**src/rtl/pe_tile_sequencer.sv**
```systemverilog
// rtl/pe_tile_sequencer.sv - drives one PE through a clear / MAC / optional residual job.
// Buffer reads feed a two-stage pipeline to pe_en; the drain state waits out the pipeline before capturing the result.
module pe_tile_sequencer #(
    parameter int DATA_WIDTH = 16,
    parameter int ADDR_WIDTH = 8
) (
    input  logic                  clk,
    input  logic                  rst,
    input  logic                  start,
    input  logic                  abort,
    input  logic [ADDR_WIDTH-1:0] vec_len,
    input  logic [ADDR_WIDTH-1:0] base_addr,
    input  logic                  use_residual,
    input  logic [DATA_WIDTH-1:0] residual_in,
    output logic                  mem_rd_en,
    output logic [ADDR_WIDTH-1:0] mem_addr,
    input  logic [DATA_WIDTH-1:0] mem_in_data,
    input  logic [DATA_WIDTH-1:0] mem_wt_data,
    output logic                  pe_clear,
    output logic                  pe_en,
    output logic                  pe_mode_residual,
    output logic [DATA_WIDTH-1:0] pe_input_data,
    output logic [DATA_WIDTH-1:0] pe_weight_data,
    output logic [DATA_WIDTH-1:0] pe_residual_data,
    input  logic                  pe_skipped,
    input  logic [DATA_WIDTH-1:0] pe_output_data,
    output logic                  busy,
    output logic                  done,
    output logic [DATA_WIDTH-1:0] result,
    output logic [15:0]           op_count,
    output logic [15:0]           skip_count
);

    typedef enum logic [2:0] {
        IDLE  = 3'd0,
        CLEAR = 3'd1,
        FETCH = 3'd2,
        RESID = 3'd3,
        DRAIN = 3'd4,
        DONE  = 3'd5
    } state_t;

    localparam logic [ADDR_WIDTH-1:0] ADDR_ONE = {{(ADDR_WIDTH-1){1'b0}}, 1'b1};

    state_t                state_q, state_d;
    logic [ADDR_WIDTH-1:0] len_q, len_d;
    logic [ADDR_WIDTH-1:0] base_q, base_d;
    logic [ADDR_WIDTH-1:0] idx_q, idx_d;
    logic                  use_res_q, use_res_d;
    logic [DATA_WIDTH-1:0] res_val_q, res_val_d;
    logic                  rd_valid_q, rd_valid_d;
    logic                  mac_en_q, mac_en_d;
    logic                  mac_dly_q, mac_dly_d;
    logic                  out_valid_q, out_valid_d;
    logic [DATA_WIDTH-1:0] in_data_q, in_data_d;
    logic [DATA_WIDTH-1:0] wt_data_q, wt_data_d;
    logic [DATA_WIDTH-1:0] result_q, result_d;
    logic [15:0]           op_count_q, op_count_d;
    logic [15:0]           skip_count_q, skip_count_d;

    assign mem_rd_en        = (state_q == FETCH);
    assign mem_addr         = (state_q == FETCH) ? base_q + idx_q : '0;
    assign pe_clear         = (state_q == CLEAR);
    assign pe_mode_residual = (state_q == RESID);
    assign pe_en            = mac_en_q | pe_mode_residual;
    assign pe_input_data    = pe_mode_residual ? '0 : in_data_q;
    assign pe_weight_data   = pe_mode_residual ? '0 : wt_data_q;
    assign pe_residual_data = pe_mode_residual ? res_val_q : '0;
    assign busy             = (state_q != IDLE);
    assign done             = (state_q == DONE);
    assign result           = result_q;
    assign op_count         = op_count_q;
    assign skip_count       = skip_count_q;

    always_comb begin
        state_d      = state_q;
        len_d        = len_q;
        base_d       = base_q;
        idx_d        = idx_q;
        use_res_d    = use_res_q;
        res_val_d    = res_val_q;
        rd_valid_d   = 1'b0;
        mac_en_d     = rd_valid_q;
        mac_dly_d    = mac_en_q;
        out_valid_d  = pe_en;
        in_data_d    = rd_valid_q ? mem_in_data : in_data_q;
        wt_data_d    = rd_valid_q ? mem_wt_data : wt_data_q;
        result_d     = result_q;
        op_count_d   = op_count_q + {15'd0, mac_en_q};
        skip_count_d = skip_count_q + {15'd0, mac_dly_q & pe_skipped};

        case (state_q)
            IDLE: begin
                if (start && !abort) begin
                    len_d     = vec_len;
                    base_d    = base_addr;
                    use_res_d = use_residual;
                    res_val_d = residual_in;
                    state_d   = CLEAR;
                end
            end
            CLEAR: begin
                idx_d        = '0;
                result_d     = '0;
                op_count_d   = '0;
                skip_count_d = '0;
                if (len_q != '0) begin
                    state_d = FETCH;
                end else if (use_res_q) begin
                    state_d = RESID;
                end else begin
                    state_d = DONE;
                end
            end
            FETCH: begin
                rd_valid_d = 1'b1;
                idx_d      = idx_q + ADDR_ONE;
                if (idx_q == len_q - ADDR_ONE) begin
                    state_d = DRAIN;
                end
            end
            RESID: begin
                state_d = DRAIN;
            end
            DRAIN: begin
                // Still-pending reads keep us here; the last MAC cycle decides whether a residual step follows.
                if (rd_valid_q) begin
                    state_d = DRAIN;
                end else if (mac_en_q) begin
                    state_d = use_res_q ? RESID : DRAIN;
                end else begin
                    result_d = pe_output_data;
                    state_d  = DONE;
                end
            end
            DONE: begin
                state_d = IDLE;
            end
            default: begin
                state_d = IDLE;
            end
        endcase

        // Abort flushes the pipeline and freezes the reported job state.
        if (abort && state_q != IDLE) begin
            state_d      = IDLE;
            rd_valid_d   = 1'b0;
            mac_en_d     = 1'b0;
            mac_dly_d    = 1'b0;
            out_valid_d  = 1'b0;
            result_d     = result_q;
            op_count_d   = op_count_q;
            skip_count_d = skip_count_q;
        end
    end

    always_ff @(posedge clk) begin
        if (rst) begin
            state_q      <= IDLE;
            len_q        <= '0;
            base_q       <= '0;
            idx_q        <= '0;
            use_res_q    <= 1'b0;
            res_val_q    <= '0;
            rd_valid_q   <= 1'b0;
            mac_en_q     <= 1'b0;
            mac_dly_q    <= 1'b0;
            out_valid_q  <= 1'b0;
            in_data_q    <= '0;
            wt_data_q    <= '0;
            result_q     <= '0;
            op_count_q   <= '0;
            skip_count_q <= '0;
        end else begin
            state_q      <= state_d;
            len_q        <= len_d;
            base_q       <= base_d;
            idx_q        <= idx_d;
            use_res_q    <= use_res_d;
            res_val_q    <= res_val_d;
            rd_valid_q   <= rd_valid_d;
            mac_en_q     <= mac_en_d;
            mac_dly_q    <= mac_dly_d;
            out_valid_q  <= out_valid_d;
            in_data_q    <= in_data_d;
            wt_data_q    <= wt_data_d;
            result_q     <= result_d;
            op_count_q   <= op_count_d;
            skip_count_q <= skip_count_d;
        end
    end

endmodule

```
**config.mk**
```make
export PLATFORM = asap7
export DESIGN_NAME = pe_tile_sequencer
export DESIGN_NICKNAME = d
export VERILOG_FILES = /design/src/rtl/pe_tile_sequencer.sv
export SDC_FILE = /design/constraint.sdc
export NUM_CORES = 1
export LEC_CHECK = 0
export CAP_MARGIN = 0
export CORE_ASPECT_RATIO = 1.1
export CORE_UTILIZATION = 61
export CORNER = TC
export CTS_BUF_LIST = BUFx4_ASAP7_75t_R
export DETAILED_ROUTE_END_ITERATION = 16
export DONT_BUFFER_PORTS = 1
export PLACE_DENSITY = 0.84
export RECOVER_POWER = 25
export SYNTH_ARGS = -nofsm -noshare
export SYNTH_HDL_FRONTEND = slang
export SYNTH_SLANG_ARGS = --single-unit
```
**constraint.sdc**
```tcl
# times in ps, capacitances in fF
create_clock -name clk -period 448 [get_ports clk]
set_clock_uncertainty 5 [all_clocks]
set_input_delay 44.8 -clock clk [delete_from_list [all_inputs] [get_ports clk]]
set_output_delay 44.8 -clock clk [all_outputs]
set_load 10 [all_outputs]
```
==> impl_metrics.toml, run 1 <==
[clock_network]
root_buffer = "BUFx4"
htreeDepth = 4
cts_buffer_depth = 2
insertion_delay_ps = 75
clk_pin_slew_ps = 24
clkSinkCount = 127
cts_tree = "built"
numCtsBuffers = 17

[placement]
gp_congestion = 0.581
placed_cells = 812
place.port_buffers = 0
dp_hpwl_mm = 1.36

[sta]
fmax_ghz = 2.30
fin_crit_ps = 434
hold_violations = 0
fin_crit_sh_pct = 96.9
rsz0062_at_grt = "no"
worst_pin_slew_ps = 292
setup_tns_ps = 0
finalSetupViolCount = 0
drv_slew = 0
relSlewSlack_pct = 8.65

[synth]
ys_seq_elements = 127
ys_warn_count = 1
synthCells = 712
synth_common_cells = "DFFHQNx1 (127), NAND2x1 (84), OA211x2 (84)"
yosys-top-cells-area = "DFFHQNx1 (40%), OA211x2 (11%), NAND2x1 (7.9%)"
synth_cell_types = 42
avgSynthCellArea_um2 = 0.130
synth_nets = 800
syn_area_um2 = 92.8
synth_area_leader_cell = "DFFHQNx1"
ys_seq_area_share_pct = 39.9
synth.top_cell.area_share_pct = 39.9
ys_async_sr_fraction_pct = 0
ys.flop_type = "DFFHQNx1"
yosysMostFrequentCell = "DFFHQNx1"

[global_route]
track_usage_pct = 12.1
grt_max_degree = 67
grt_pass1_wl_mm = 3.27
grt-ovfl-total = 0
first_global_vias = 6958

[routing]
top_layer = "M5"
wirelength_mm = 2.08
wire_per_inst_um = 2.05
wl_m3_mm = 1.12
drc = 0
vias = 7275
via_per_inst = 7.16
drt.antenna.violating_nets = 0
first_iter_violations = 210
wl_m2_um = 650
wl_m4_um = 188
first_pass_iters = 3

[flow_run]
drv_cap = 0

[critical_path]
path_common_cell = "MAJx2"
crit_fanout = 2
critPathCaptureType = "output port"
worstSetupStartpointType = "register"
worstPathRequired_ps = 398
worst_path_max_delay_cell = "DFFHQNx2"
critPathArrivalTime_ps = 384
crit_chain = "OA22x2, AO21x1, MAJx2, INVx1, FAx1, MAJx2, MAJx2, XNOR2x2, AND2x4"
max_stage_delay_ps = 63
path_class = "register to output port"

[layout]
insertedDiodeCount = 0
drive_above_1_share_pct = 48.5
fin_nets = 997
layout.cells.non_filler = 1016
area_growth_pct = 22.2
n_fill_cell = 664

[die]
ios = 196
num_rows = 47
die_area_um2 = 206
core-area_um2 = 149
dieHeight_um = 14.9
start_util_pct = 62.4
fp.dieW_um = 13.8

[status]
status = "finished, final reports clean"

[pwr]
p_leak_nw = 117
vdd_ir_drop_max_mv = 1.92
power_density_nw_per_um2 = 5740

[worst_hold_path]
hold_path.class = "input pin to register"
cells in the final DEF, fill, tap and decap left out, types with 5 or more instances in the layout:
cell type / netlist / routed
OR5x1: 8 / 8
AND3x1: 38 / 38
OR3x1: 20 / 20
BUFx2: 42 / 172
INVx1: 71 / 69
INVx3: 0 / 5
NOR2x1: 75 / 75
OR4x1: 12 / 12
XNOR2x2: 23 / 23
BUFx4: 0 / 18
NAND2x1: 84 / 84
OAI21x1: 17 / 17
AND2x2: 17 / 16
INVx2: 2 / 11
BUFx3: 4 / 31
OA211x2: 84 / 84
AO21x1: 6 / 6
OR2x2: 10 / 10
AOI21x1: 6 / 6
XOR2x2: 6 / 6
OA21x2: 23 / 23
DFFHQNx1: 127 / 125
BUFx6f: 7 / 29
registers in the layout (all words and copies together), names as in the netlist:
| register | flops |
|---|---|
| in_data_q | 16 |
| op_count | 16 |
| res_val_q | 16 |
| result | 16 |
| skip_count | 16 |
| wt_data_q | 16 |
| base_q | 8 |
| idx_q | 8 |
| len_q | 8 |
| state_q | 3 |
| mac_dly_q | 1 |
| mac_en_q | 1 |
| rd_valid_q | 1 |
| use_res_q | 1 |
where the power goes:
group	switching [mW]	total [mW]	internal, mW
clock	0.128	0.209	0.0817
combinational	0.0398	0.0866	0.0467
sequential	0.0103	0.355	0.344
total	0.178	0.651	0.473
critical path: cells and delay by family, from the launching register on:
family,cells,cell delay [ps]
AO/OA/AOI/OAI,2,56
flip-flops,1,63
adder cells (fa/ha/maj),4,117
buffers and inverters,1,13
AND/OR/NAND/NOR,1,29
XOR/XNOR,1,30
worst paths after layout:
path	start	end	slack [ps]	cells past startpoint
max	base_q[1]	mem_addr[6]	14	9
min	base_addr[1]	base_q[1]	10	3
max reg2reg	state_q[1]	base_q[5]	77	7
min reg2reg	skip_count[11]	skip_count[11]	54	1
repair_timing:
item / CTS / global route
setup buffers: 2 / 0
setup endpoints to repair: 1 / 1
gates resized for setup: 1 / 1
pin swaps: 0 / 0
hold endpoints to repair: 88 / 9
hold buffers: 162 / 8
per-layer routing:
| layer | up-vias | global-route usage (%) |
|---|---|---|
| M5 | 0 | 4.85 |
| M3 | 487 | 26.6 |
| M2 | 3857 | 22.9 |
| M7 | - | 0 |
| M1 | 2786 | - |
| M4 | 145 | 4.32 |
| M6 | 0 | 0 |
final cells by class:
cell class | instances | area (um2) | share of cell area (%)
multi-input cells | 458 | 48.1 | 42.4
clock buffers | 18 | 1.84 | 1.62
flip-flops and latches | 127 | 37.1 | 32.7
repair buffers | 232 | 19.5 | 17.2
inverters | 73 | 3.25 | 2.87
clock inverters | 14 | 0.948 | 0.836
well taps | 94 | 2.74 | 2.42
through the flow:
stage | setup WS (ps) | util, % | hold WS (ps) | instance area [um2] | total power, mW
final | 13.9 | 76.3 | 9.57 | 113 | 0.651
after detailed placement | 68.5 | 65.9 | 36.9 | 98.0 | 0.430
after global routing | 1.66 | 76.3 | 5.40 | 113 | 0.665
after floorplan | 64.8 | - | 49.5 | 92.8 | 0.426
after global placement | 70.9 | 65.9 | 36.7 | 98.0 | 0.429
after CTS | 4.19 | 75.9 | 0.0788 | 113 | 0.648
kinds of logic (layout without fill, tap and decap cells):
kind of cell | after synthesis | in the layout | synth area share [%]
AND/OR/NAND/NOR | 274 | 274 | 26.8
AO/OA/AOI/OAI | 150 | 150 | 19.1
flip-flops | 127 | 127 | 39.9
buffers and inverters | 127 | 337 | 8.37
XOR/XNOR | 29 | 29 | 5.01
adder cells (fa/ha/maj) | 5 | 5 | 0.864
Power figures use the tool's default switching activity.
==> run 2: changes to the inputs <==
- CORE_ASPECT_RATIO: 1.1 -> default
==> run 2 against run 1 <==
  * Sequential share of layout area increased by 0.084 points
  * Critical path depth decreased by 4
  * Die area about the same
  * Critical path type unchanged
  * Critical endpoint is now mem_addr[7]
  * Largest cell class unchanged
==> impl_metrics.toml, run 2 (synthesis results as in run 1) <==
[layout]
final_util_pct = 75.9
drive_above_1_share_pct = 48.2
stdcell_area_um2 = 113
layout_common_cells = "BUFx2 (172), DFFHQNx1 (126), OA211x2 (84), NAND2x1 (84), NOR2x1 (75)"
area_growth_pct = 21.8
insertedDiodeCount = 0
n_fill_cell = 644
fin_nets = 995
layout_commonest_cell = "BUFx2"

[routing]
wirelength_mm = 2.03
wire_per_inst_um = 2.01
vias = 7205
drc = 0
via_per_inst = 7.13
drt.antenna.violating_nets = 0
first_pass_iters = 4
first_iter_violations = 216

[global_route]
first_global_vias = 6889
grt-ovfl-total = 0
grt_max_degree = 69
track_usage_pct = 12.0
grt_pass1_wl_mm = 3.25

[die]
num_rows = 45
die_area_um2 = 206
ios = 196
dieHeight_um = 14.3
core-area_um2 = 149
start_util_pct = 62.3
fp.dieW_um = 14.3

[critical_path]
cpLargestDelayFamily = "compound AO/OA/AOI/OAI gates"
critPathArrivalTime_ps = 384
path_class = "register to output port"
worstSetupStartpointType = "register"
worst_path_max_delay_cell = "DFFHQNx1"
worstPathRequired_ps = 398
crit_chain = "INVx1, OA211x2, OR4x1, OA211x2, AO21x1"
max_stage_delay_ps = 93
critPathCaptureType = "output port"
crit_fanout = 11
path_common_cell = "OA211x2"
worst-path-buf-inv = 1

[pwr]
p_leak_nw = 117
vdd_ir_drop_max_mv = 2.28
power_density_nw_per_um2 = 5810
power.total_mw = 0.657

[sta]
finalSetupViolCount = 0
relSlewSlack_pct = 4.46
hold_violations = 0
drv_slew = 0
setup_tns_ps = 0
worst_pin_slew_ps = 306
fin_crit_sh_pct = 96.9
fin_crit_ps = 434
rsz0062_at_grt = "no"
fmax_ghz = 2.30

[flow_run]
drv_cap = 0

[clock_network]
insertion_delay_ps = 76
cts_tree = "built"
clk_pin_slew_ps = 27
numCtsBuffers = 17
root_buffer = "BUFx4"
cts_buffer_depth = 2
clkSinkCount = 127
htreeDepth = 4

[status]
status = "finished, final reports clean"

[placement]
dp_hpwl_mm = 1.33
gp_congestion = 0.586
place.port_buffers = 0
dpl_cell_area_um2 = 97.7

[worst_hold_path]
hold_path.class = "input pin to register"
## run 2: cell types whose count changed in the layout (fill, tap and decap cells not counted), moves of 3 or more
cell / change
BUFx6f: -3
INVx2: -6
INVx3: +3
INVx5: +3
## run 2: routing by layer
layer	vias to the layer above	GRT usage (%)	routed length (um)
M7	-	0	0
M6	0	0	0
M5	2	5.18	126
M4	147	4.02	190
M3	507	25.7	1060
M2	3767	23.4	650
M1	2782	-	-
## run 2: worst reg2reg max path: stages, from the launching register on
cell,delay [ps]
DFFHQNx1,81
NAND3x1,92
AO211x2,67
OR5x1,74
XNOR2x2,45
AND2x2,20
## run 2: path summary, 6_finish.rpt
check                           slack (ps)            from  cells past startpoint             end
worst max-delay path                    14        idx_q[4]                      5     mem_addr[7]
worst min-delay path                    10    base_addr[0]                      3       base_q[0]
worst max register to register          54      state_q[1]                      5     op_count[9]
worst min register to register          55  skip_count[11]                      1  skip_count[11]
## run 2: per-stage QoR
step / worst slack [ps] / hold slack [ps] / std cells
2_1_floorplan: 64.8 / 49.5 / 712
3_3_place_gp: 70.8 / 36.5 / 806
3_5_place_dp: 68.4 / 36.9 / 806
4_1_cts: 6.82 / 0.467 / 1009
5_1_grt: 1.26 / 4.37 / 1010
6_report: 14.0 / 9.85 / 1010
## run 2: area by class of cell
type / instances / area, um2 / area share, %
timing repair buffer: 230 / 19.2 / 17.0
tap: 90 / 2.62 / 2.32
clock buffer: 17 / 1.74 / 1.53
multi-input combinational: 458 / 48.0 / 42.4
clock inverter: 15 / 1.20 / 1.06
inverter: 73 / 3.27 / 2.89
sequential: 127 / 37.0 / 32.8
## run 2: power by group
part | internal [mW] | switching, mW
clock | 0.0821 | 0.136
combinational | 0.0458 | 0.0394
sequential | 0.344 | 0.00998
total | 0.472 | 0.185
## run 2: what timing repair did
item	CTS	global route
setup buffers	2	0
endpoints found under the setup margin	1	3
hold buffers	169	1
endpoints found under the hold margin	89	1
resized for setup	0	2
